[src/rtl/dpt_pkg.sv]
`default_nettype none
// +------------------------------------------------------------------+
// | dpt_pkg : shared types and helpers for double_pulse_trigger      |
// | Rev 1.0 : initial release                                        |
// +------------------------------------------------------------------+
package dpt_pkg;

  typedef enum logic [1:0] {
    IDLE  = 2'd0,
    GAP   = 2'd1,
    WAIT2 = 2'd2,
    HOLD  = 2'd3
  } dpt_state_e;

  localparam int LED_W = 7;

  // Bits needed to hold values 0..max_val (never less than one bit).
  function automatic int cnt_width(input int max_val);
    return (max_val < 1) ? 1 : $clog2(max_val + 1);
  endfunction

endpackage
`default_nettype wire

[src/rtl/double_pulse_trigger_if.sv]
`default_nettype none
// +------------------------------------------------------------------+
// | double_pulse_trigger_if : control inputs and trigger/LED outputs |
// | Rev 1.0 : initial release                                        |
// +------------------------------------------------------------------+
interface double_pulse_trigger_if
  import dpt_pkg::*;
#(
  parameter int DW = 16
);

  logic             Enable;
  logic             Disc;
  logic             Clr_Counts;
  logic             Trig_Single;
  logic             Trig_Double;
  logic [LED_W-1:0] LED_Single;
  logic [LED_W-1:0] LED_Double;
  logic [DW-1:0]    Delta;
  logic             Delta_Valid;

  modport master (
    output Enable, Disc, Clr_Counts,
    input  Trig_Single, Trig_Double, LED_Single, LED_Double, Delta, Delta_Valid
  );

  modport slave (
    input  Enable, Disc, Clr_Counts,
    output Trig_Single, Trig_Double, LED_Single, LED_Double, Delta, Delta_Valid
  );

endinterface
`default_nettype wire

[src/rtl/pulse_stretcher.sv]
`default_nettype none
// +------------------------------------------------------------------+
// | pulse_stretcher : start strobe -> TRIG_WIDTH-cycle pulse, reload |
// | Rev 1.0 : initial release                                        |
// +------------------------------------------------------------------+
module pulse_stretcher
  import dpt_pkg::*;
#(
  parameter int TRIG_WIDTH = 4
) (
  input  logic clk,
  input  logic rst,
  input  logic start_i,
  output logic pulse_o
);

  localparam int RW = cnt_width(TRIG_WIDTH);

  logic [RW-1:0] rem_q;
  logic          pulse_q;

  // rem_q counts the cycles still owed after the current one.
  always_ff @(posedge clk) begin
    if (rst) begin
      rem_q   <= '0;
      pulse_q <= 1'b0;
    end else if (start_i) begin
      rem_q   <= RW'(TRIG_WIDTH - 1);
      pulse_q <= 1'b1;
    end else if (rem_q != '0) begin
      rem_q   <= rem_q - 1'b1;
      pulse_q <= 1'b1;
    end else begin
      pulse_q <= 1'b0;
    end
  end

  assign pulse_o = pulse_q;

endmodule
`default_nettype wire

[src/rtl/double_pulse_trigger.sv]
`default_nettype none
// +------------------------------------------------------------------+
// | double_pulse_trigger : single/double pulse trigger with counters |
// | Optional DPT_SYNC_EN: two-flop synchronizer on Disc.             |
// | Rev 1.0 : initial release                                        |
// +------------------------------------------------------------------+
module double_pulse_trigger
  import dpt_pkg::*;
#(
  parameter int MIN_GAP    = 10,
  parameter int WINDOW     = 2500,
  parameter int TRIG_WIDTH = 4,
  parameter int HOLDOFF    = 125,
  parameter int DW         = 16
) (
  input  logic                   clk,
  input  logic                   rst,
  double_pulse_trigger_if.slave  bus_io
);

  localparam int CW = cnt_width((WINDOW > HOLDOFF) ? WINDOW : HOLDOFF);
  localparam logic [CW-1:0] c_window   = CW'(WINDOW);
  localparam logic [CW-1:0] c_holdoff  = CW'(HOLDOFF);
  localparam logic [CW-1:0] c_gap_last = CW'((MIN_GAP > 1) ? (MIN_GAP - 1) : 1);
  localparam bit            c_skip_gap = (MIN_GAP <= 1);

  logic w_disc;

`ifdef DPT_SYNC_EN
  logic [1:0] sync_q;

  always_ff @(posedge clk) begin
    if (rst) begin
      sync_q <= '0;
    end else begin
      sync_q <= {sync_q[0], bus_io.Disc};
    end
  end

  assign w_disc = sync_q[1];
`else
  assign w_disc = bus_io.Disc;
`endif

  dpt_state_e       state_q;
  logic [CW-1:0]    cnt_q;
  logic             disc_q;
  logic [DW-1:0]    delta_q;
  logic             delta_valid_q;
  logic [LED_W-1:0] led_single_q;
  logic [LED_W-1:0] led_double_q;

  logic w_rise;
  logic w_start_single;
  logic w_start_double;
  logic w_trig_single;
  logic w_trig_double;

  assign w_rise         = w_disc & ~disc_q;
  assign w_start_single = bus_io.Enable & (state_q == IDLE)  & w_rise;
  assign w_start_double = bus_io.Enable & (state_q == WAIT2) & w_rise;

  always_ff @(posedge clk) begin
    if (rst) begin
      state_q       <= IDLE;
      cnt_q         <= '0;
      disc_q        <= 1'b0;
      delta_q       <= '0;
      delta_valid_q <= 1'b0;
      led_single_q  <= '0;
      led_double_q  <= '0;
    end else begin
      disc_q        <= w_disc;
      delta_valid_q <= 1'b0;

      if (!bus_io.Enable) begin
        state_q <= IDLE;
        cnt_q   <= '0;
      end else begin
        case (state_q)
          IDLE: begin
            if (w_rise) begin
              state_q <= c_skip_gap ? WAIT2 : GAP;
              cnt_q   <= CW'(1);
            end
          end
          GAP: begin
            if (cnt_q >= c_gap_last) begin
              state_q <= WAIT2;
            end
            cnt_q <= cnt_q + 1'b1;
          end
          WAIT2: begin
            // A rise on the last window cycle still wins over the timeout.
            if (w_rise) begin
              state_q       <= HOLD;
              cnt_q         <= CW'(1);
              delta_q       <= DW'(cnt_q);
              delta_valid_q <= 1'b1;
            end else if (cnt_q >= c_window) begin
              state_q <= IDLE;
              cnt_q   <= '0;
            end else begin
              cnt_q <= cnt_q + 1'b1;
            end
          end
          HOLD: begin
            if (cnt_q >= c_holdoff) begin
              state_q <= IDLE;
              cnt_q   <= '0;
            end else begin
              cnt_q <= cnt_q + 1'b1;
            end
          end
          default: begin
            state_q <= IDLE;
            cnt_q   <= '0;
          end
        endcase
      end

      if (bus_io.Clr_Counts) begin
        led_single_q <= '0;
        led_double_q <= '0;
      end else begin
        if (w_start_single) begin
          led_single_q <= led_single_q + 1'b1;
        end
        if (w_start_double) begin
          led_double_q <= led_double_q + 1'b1;
        end
      end
    end
  end

  pulse_stretcher #(
    .TRIG_WIDTH (TRIG_WIDTH)
  ) u_single (
    .clk     (clk),
    .rst     (rst),
    .start_i (w_start_single),
    .pulse_o (w_trig_single)
  );

  pulse_stretcher #(
    .TRIG_WIDTH (TRIG_WIDTH)
  ) u_double (
    .clk     (clk),
    .rst     (rst),
    .start_i (w_start_double),
    .pulse_o (w_trig_double)
  );

  assign bus_io.Trig_Single = w_trig_single;
  assign bus_io.Trig_Double = w_trig_double;
  assign bus_io.LED_Single  = led_single_q;
  assign bus_io.LED_Double  = led_double_q;
  assign bus_io.Delta       = delta_q;
  assign bus_io.Delta_Valid = delta_valid_q;

endmodule
`default_nettype wire

[src/flat_wrapper.sv]
// flat-port wrapper written by rule: the top's interface ports become plain ports
module double_pulse_trigger_flat import dpt_pkg::*;
#(
  parameter int MIN_GAP    = 10,
  parameter int WINDOW     = 2500,
  parameter int TRIG_WIDTH = 4,
  parameter int HOLDOFF    = 125,
  parameter int DW         = 16
)
  (clk, rst, bus_io_Enable, bus_io_Disc, bus_io_Clr_Counts, bus_io_Trig_Single, bus_io_Trig_Double, bus_io_LED_Single, bus_io_LED_Double, bus_io_Delta, bus_io_Delta_Valid);
  double_pulse_trigger_if #(.DW(DW)) bus_io_i ();
  input  logic clk;
  input  logic rst;
  input wire logic [$bits(bus_io_i.Enable)-1:0] bus_io_Enable;
  input wire logic [$bits(bus_io_i.Disc)-1:0] bus_io_Disc;
  input wire logic [$bits(bus_io_i.Clr_Counts)-1:0] bus_io_Clr_Counts;
  output wire logic [$bits(bus_io_i.Trig_Single)-1:0] bus_io_Trig_Single;
  output wire logic [$bits(bus_io_i.Trig_Double)-1:0] bus_io_Trig_Double;
  output wire logic [$bits(bus_io_i.LED_Single)-1:0] bus_io_LED_Single;
  output wire logic [$bits(bus_io_i.LED_Double)-1:0] bus_io_LED_Double;
  output wire logic [$bits(bus_io_i.Delta)-1:0] bus_io_Delta;
  output wire logic [$bits(bus_io_i.Delta_Valid)-1:0] bus_io_Delta_Valid;
  assign bus_io_i.Enable = bus_io_Enable;
  assign bus_io_i.Disc = bus_io_Disc;
  assign bus_io_i.Clr_Counts = bus_io_Clr_Counts;
  assign bus_io_Trig_Single = bus_io_i.Trig_Single;
  assign bus_io_Trig_Double = bus_io_i.Trig_Double;
  assign bus_io_LED_Single = bus_io_i.LED_Single;
  assign bus_io_LED_Double = bus_io_i.LED_Double;
  assign bus_io_Delta = bus_io_i.Delta;
  assign bus_io_Delta_Valid = bus_io_i.Delta_Valid;
  double_pulse_trigger #(.MIN_GAP(MIN_GAP), .WINDOW(WINDOW), .TRIG_WIDTH(TRIG_WIDTH), .HOLDOFF(HOLDOFF), .DW(DW)) u_core (.clk(clk), .rst(rst), .bus_io(bus_io_i));
endmodule
[config.mk]
export PLATFORM = asap7
export DESIGN_NAME = double_pulse_trigger_flat
export DESIGN_NICKNAME = d
export VERILOG_FILES = /design/src/rtl/dpt_pkg.sv /design/src/rtl/double_pulse_trigger_if.sv /design/src/rtl/pulse_stretcher.sv /design/src/rtl/double_pulse_trigger.sv /design/src/flat_wrapper.sv
export SDC_FILE = /design/constraint.sdc
export NUM_CORES = 1
export LEC_CHECK = 0
export BUFFER_PORTS_ARGS = -buffer_cell BUFx4_ASAP7_75t_R
export CORE_MARGIN = 3
export CORE_UTILIZATION = 44
export CORNER = TC
export DETAILED_ROUTE_END_ITERATION = 16
export GPL_ROUTABILITY_DRIVEN = 0
export GPL_TIMING_DRIVEN = 0
export HOLD_SLACK_MARGIN = 12.0
export PLACE_DENSITY_LB_ADDON = 0.1
export SLEW_MARGIN = 20
export SYNTH_ARGS = -nofsm -noshare
export SYNTH_HDL_FRONTEND = slang
export SYNTH_SLANG_ARGS = --single-unit
export TNS_END_PERCENT = 1
[constraint.sdc]
# times in ps, capacitances in fF
create_clock -name clk -period 360 [get_ports clk]
set_clock_uncertainty 10 [all_clocks]
set_input_delay 54 -clock clk [delete_from_list [all_inputs] [get_ports clk]]
set_output_delay 54 -clock clk [all_outputs]
set_load 5 [all_outputs]
==> results.json, run 1 <==
{
  "outcome": "finished clean",
  "crit_fanout": 8,
  "grt_remaining_overflow": 0,
  "irDropWorstVdd_mv": 2.08,
  "intPower_uw": 240,
  "hpwlAfterDp_um": 530,
  "grt_usage": 0.0370,
  "r2r_cells": 5,
  "ios": 38,
  "place_inst": 381,
  "wl_um": 687,
  "numCtsBuffers": 5,
  "ant_nets": 0,
  "grt_pass1_wl_mm": 1.10,
  "dieWidth_um": 15.0,
  "clk_latency_ps": 59,
  "end_kind": "flip-flop",
  "root_buffer": "BUFx2",
  "cts_resized": 0,
  "clkPwrFrac": 0.359,
  "grt_max_degree": 16,
  "p_per_area_mw_per_mm2": 7460,
  "core_area_sq_um": 77.0,
  "p_total_uw": 312,
  "nFillCells": 416,
  "rsz0062_at_grt": "false",
  "whs_ps": 17.5,
  "routedWlPerCell_um": 1.76,
  "cp.required_ps": 398,
  "p_leak_nw": 43.3,
  "slew_headroom": 0.772,
  "ys_seq_area_frac": 0.413,
  "htree_levels": 2,
  "cp-start-kind": "flip-flop",
  "drive_gt1_frac": 0.358,
  "arrival_ps": 354,
  "ys_warn_count": 1,
  "drtPass1Iterations": 3,
  "port_buffers": 32,
  "synthFlopType": "DFFHQNx1",
  "cts_buffer_depth": 2,
  "period_share": 0.878,
  "swShare": 0.231,
  "fmax_ghz": 3.16,
  "cts_tree": "built",
  "path_clk_slew_ps": 42,
  "worstMarginPinSlew_ps": 72.9,
  "cts_num_sinks": 50,
  "async_flop_share": 0,
  "fin_nets": 331,
  "vias_per_cell": 6.22,
  "design_area_sq_um": 41.8,
  "setup_violations": 0,
  "power_frac_comb": 0.098,
  "die-area_sq_um": 224,
  "placed_area_sq_um": 40.6,
  "power_switching_uw": 72.2,
  "synth_area_sq_um": 35.3,
  "ys_seq_elements": 50,
  "min_path_type": "in -> reg",
  "holdPathStages": 3,
  "seqPwrFrac": 0.543,
  "stdcell_count": 391,
  "drt_iter0_drc": 57,
  "area_growth_pct": 18.5,
  "slew_viol_final": 0,
  "regToRegSetupSlack_ps": 44,
  "die_y_um": 15.0,
  "tns_ps": 0,
  "diodes": 0,
  "rows": 32,
  "syn_inst": 282,
  "drv_cap": 0,
  "avgSynthCellArea_sq_um": 0.125,
  "hold_viol_final": 0,
  "grt_pass1_vias": 2165,
  "drc": 0,
  "synth_cell_type_count": 33,
  "crit_type": "reg -> reg",
  "floorplan.initialDensity": 0.459,
  "via_count": 2433,
  "min_period_ps": 316
}
## critical path, cell delays in order, from the launching register on
cell and delay (ps):
DFFHQNx1 88, INVx2 30, OR4x1 61, OR5x1 64, XNOR2x2 34, AND2x2 19
## power groups by stage
| stage | clock network (mW) | logic [mW] | registers (mW) |
|---|---|---|---|
| after floorplan | 0 | 0.0245 | 0.177 |
| final | 0.112 | 0.0305 | 0.170 |
| after detailed placement | 0 | 0.0302 | 0.177 |
| after global placement | 0 | 0.0302 | 0.177 |
| after CTS | 0.114 | 0.0307 | 0.170 |
| after global routing | 0.118 | 0.0322 | 0.170 |
## final cells by class
cell class | instances | area [sq um] | share of cell area
Clock buffer | 8 | 1.12 | 0.0268
Tap cell | 64 | 1.87 | 0.0446
Multi-Input combinational cell | 162 | 16.9 | 0.405
Sequential cell | 50 | 14.6 | 0.348
Tie cell | 4 | 0.175 | 0.00418
Inverter | 51 | 2.25 | 0.0537
Buffer | 18 | 1.52 | 0.0362
Timing Repair Buffer | 34 | 3.41 | 0.0815
## registers in the layout (all words and copies together) (netlist names), 2 cells and up
name	cells
u_core.bus_io.LED_Double	7
u_core.u_single.rem_q	3
u_core.u_double.rem_q	3
u_core.cnt_q	12
u_core.bus_io.Delta	12
u_core.bus_io.LED_Single	7
u_core.state_q	2
## cell families after synthesis
| kind of cell | Yosys count | share of synthesized area |
|---|---|---|
| AO/OA/AOI/OAI | 49 | 0.162 |
| XOR/XNOR | 6 | 0.0273 |
| buffers and inverters | 69 | 0.107 |
| flip-flops | 50 | 0.413 |
| other | 1 | 0.00124 |
| AND/OR/NAND/NOR | 107 | 0.290 |
## path summary, 6_finish.rpt
kind	start	to
setup / recovery	u_core.state_q[0]	u_core.bus_io.LED_Double[4]
hold / removal	bus_io_Enable	u_core.state_q[0]
setup reg to reg	u_core.state_q[0]	u_core.bus_io.LED_Double[4]
hold reg to reg	u_core.u_double.rem_q[2]	u_core.u_double.rem_q[2]
## layer usage
| metal | global-route usage | wire length [um] | vias to the layer above |
|---|---|---|---|
| M1 | - | - | 1034 |
| M2 | 0.0837 | 300 | 1271 |
| M3 | 0.0706 | 312 | 99 |
| M4 | 0.0152 | 50 | 29 |
| M5 | 0.00985 | 23 | 0 |
| M6 | 0 | 0 | 0 |
| M7 | 0 | 0 | - |
## layout by cell type (no fill, tap or decap), types with 7 or more instances in the layout
cell type,Yosys,routed
BUFx2,12,19
AND3x1,26,26
DFFHQNx1,50,50
AND4x1,7,7
NAND2x1,26,26
OA21x2,11,11
OA211x2,16,16
BUFx4,0,32
AO21x1,7,7
AND2x2,12,12
OR3x1,7,7
INVx1,50,50
OR4x1,8,8
## through the flow
stage               setup WS, ps  utilization
floorplan                   69.2            -
global placement            48.8        0.527
detailed placement          48.8        0.527
CTS                         45.3        0.544
global route                32.9        0.544
finish                      43.8        0.544
## synth_stat cells, types with 3 or more instances
cell      count  area, sq um
AO21x1        7        0.612
OR2x2         5        0.437
NAND2x1      26         2.27
OR4x1         8        0.816
XNOR2x2       6        0.962
AND5x1        3        0.350
AND2x2       12         1.05
BUFx3         4        0.350
OA21x2       11         1.12
INVx1        50         2.19
DFFHQNx1     50         14.6
OR3x1         7        0.612
AND4x1        7        0.714
AND3x1       26         2.27
OA211x2      16         1.87
BUFx2        12        0.875
NOR2x1        3        0.262
OR5x1         4        0.467
AO22x1        6        0.787
## repair_timing
item                                    4_1_cts  5_1_grt
setup buffers                                 0        0
endpoints found under the hold margin         4        0
hold buffers                                  2        0
endpoints found under the setup margin        0        0
Power figures use the tool's default switching activity.
==> inputs of run 2 (changes only) <==
--- a/config.mk
+++ b/config.mk
@@ -13,7 +13,7 @@
 export GPL_ROUTABILITY_DRIVEN = 0
 export GPL_TIMING_DRIVEN = 0
 export HOLD_SLACK_MARGIN = 12.0
-export PLACE_DENSITY_LB_ADDON = 0.1
+export PLACE_DENSITY = 0.65
 export SLEW_MARGIN = 20
 export SYNTH_ARGS = -nofsm -noshare
 export SYNTH_HDL_FRONTEND = slang
==> constraint.sdc (replaced) <==
# times in ps, capacitances in fF
create_clock -name clk -period 410 [get_ports clk]
set_clock_uncertainty 10 [all_clocks]
set_input_delay 61.5 -clock clk [delete_from_list [all_inputs] [get_ports clk]]
set_output_delay 61.5 -clock clk [all_outputs]
set_load 5 [all_outputs]
==> run 2 against run 1 <==
  * First-iteration DRC count fell by 14%
  * Hold slack improved by 5.1 ps
  * Highest routed layer unchanged
  * Wire length fell by 0.58%
  * Largest power group unchanged
  * Non-clock buffer count did not move
  * Critical path depth did not move
  * Core utilization fell by 0.32 points
  * Via count rose by 1.4%
  * Clock power fell by 38%
==> results.json, run 2 (same netlist as run 1, synthesis figures left out) <==
{
  "core_area_sq_um": 77.0,
  "p_leak_nw": 42.5,
  "ios": 38,
  "drive_gt1_frac": 0.358,
  "p_per_area_mw_per_mm2": 5890,
  "cpPeakStageDelay_ps": 88,
  "grt_remaining_overflow": 0,
  "worstMarginPinSlew_ps": 69.0,
  "period_share": 0.764,
  "die-area_sq_um": 224,
  "die_y_um": 15.0,
  "area_growth_pct": 17.8,
  "cp-start-kind": "flip-flop",
  "grt_pass1_vias": 2155,
  "slew_viol_final": 0,
  "grt_usage": 0.0361,
  "rsz0062_at_grt": "false",
  "htree_levels": 2,
  "root_buffer": "BUFx2",
  "min_period_ps": 313,
  "rows": 32,
  "drv_cap": 0,
  "ant_nets": 0,
  "min_path_type": "in -> reg",
  "stdcell_count": 391,
  "path_buf_inv": 1,
  "numCtsBuffers": 5,
  "tns_ps": 0,
  "hold_buffers": 1,
  "hpwlAfterDp_um": 529,
  "via_count": 2467,
  "drc": 0,
  "cpMaxStageDelayCell": "DFFHQNx1",
  "outcome": "finished clean",
  "port_buffers": 32,
  "placed_area_sq_um": 40.6,
  "end_kind": "flip-flop",
  "crit_fanout": 8,
  "floorplan.initialDensity": 0.459,
  "cts_resized": 0,
  "final_cell_mix": "INVx1 (50), DFFHQNx1 (50), BUFx4 (32)",
  "routedWlPerCell_um": 1.75,
  "fin_nets": 331,
  "startpoint": "u_core.state_q[0]",
  "min_from": "bus_io_Enable",
  "place_inst": 381,
  "r2r-start": "u_core.state_q[0]",
  "path_cells": "INVx2, OR4x1, OR5x1, XNOR2x2, AND2x2",
  "arrival_ps": 353,
  "cts_buffer_depth": 2,
  "irDropWorstVdd_mv": 1.66,
  "design_area_sq_um": 41.6,
  "fmax_ghz": 3.19,
  "cts_num_sinks": 50,
  "drtPass1Iterations": 4,
  "cp.required_ps": 450,
  "critPathTopFamily": "simple AND/OR/NAND/NOR gates",
  "cts_setup_buffers": 0,
  "grt_max_degree": 17,
  "setup_violations": 0,
  "grt_pass1_wl_mm": 1.06,
  "vias_per_cell": 6.31,
  "path_clk_slew_ps": 49,
  "crit_type": "reg -> reg",
  "wl_um": 683,
  "cts_tree": "built",
  "dieWidth_um": 15.0,
  "clk_latency_ps": 59,
  "hold_viol_final": 0,
  "drt_iter0_drc": 49,
  "diodes": 0,
  "slew_headroom": 0.785
}
[run 2: worst reg2reg max path, delay by kind of cell, from the launching register on]
family	cells	stage delay [ps]
buffers and inverters	1	30
and+or+nand+nor	3	144
xor gates and xnor gates	1	34
DFF	1	88
[run 2: report_power, final]
| part | internal [mW] | switching (mW) | total, mW |
|---|---|---|---|
| registers | 0.147 | 0.00177 | 0.149 |
| clock network | 0.0199 | 0.0494 | 0.0694 |
| logic | 0.0124 | 0.0144 | 0.0269 |
[run 2: path summary, 6_finish.rpt]
path | end | slack (ps) | depth (start not counted)
setup / recovery | u_core.bus_io.LED_Double[4] | 97 | 5
hold / removal | u_core.state_q[0] | 23 | 3
setup reg to reg | u_core.bus_io.LED_Double[4] | 97 | 5
hold reg to reg | u_core.u_double.rem_q[2] | 48 | 2
[run 2: through the flow]
stage	setup slack (ps)	hold WS, ps	power (mW)	utilization
final	96.6	22.6	0.245	0.540
after floorplan	119	48.1	0.177	-
after detailed placement	98.8	50.2	0.182	0.527
after global placement	99.1	49.2	0.182	0.527
after global routing	88.0	18.8	0.252	0.540
after CTS	95.2	12.8	0.246	0.539
[run 2: cell type report]
cell class              count  area [sq um]
repair buffers             34          3.41
plain buffers              18          1.52
flip-flops and latches     50          14.6
clock buffers               6         0.481
clock inverters             2         0.394
inverters                  51          2.25
tie cells                   4         0.175
well taps                  64          1.87
fillers                   417          35.4
multi-input cells         162          16.9
[run 2: per-layer routing]
| metal | global-route usage | vias up | wire length, um | part of all wire |
|---|---|---|---|---|
| M1 | - | 1034 | - | - |
| M2 | 0.0802 | 1297 | 292 | 0.43 |
| M3 | 0.0681 | 104 | 315 | 0.46 |
| M4 | 0.0151 | 32 | 48 | 0.070 |
| M5 | 0.0123 | 0 | 25 | 0.037 |
| M6 | 0 | 0 | 0 | 0 |
| M7 | 0 | - | 0 | 0 |
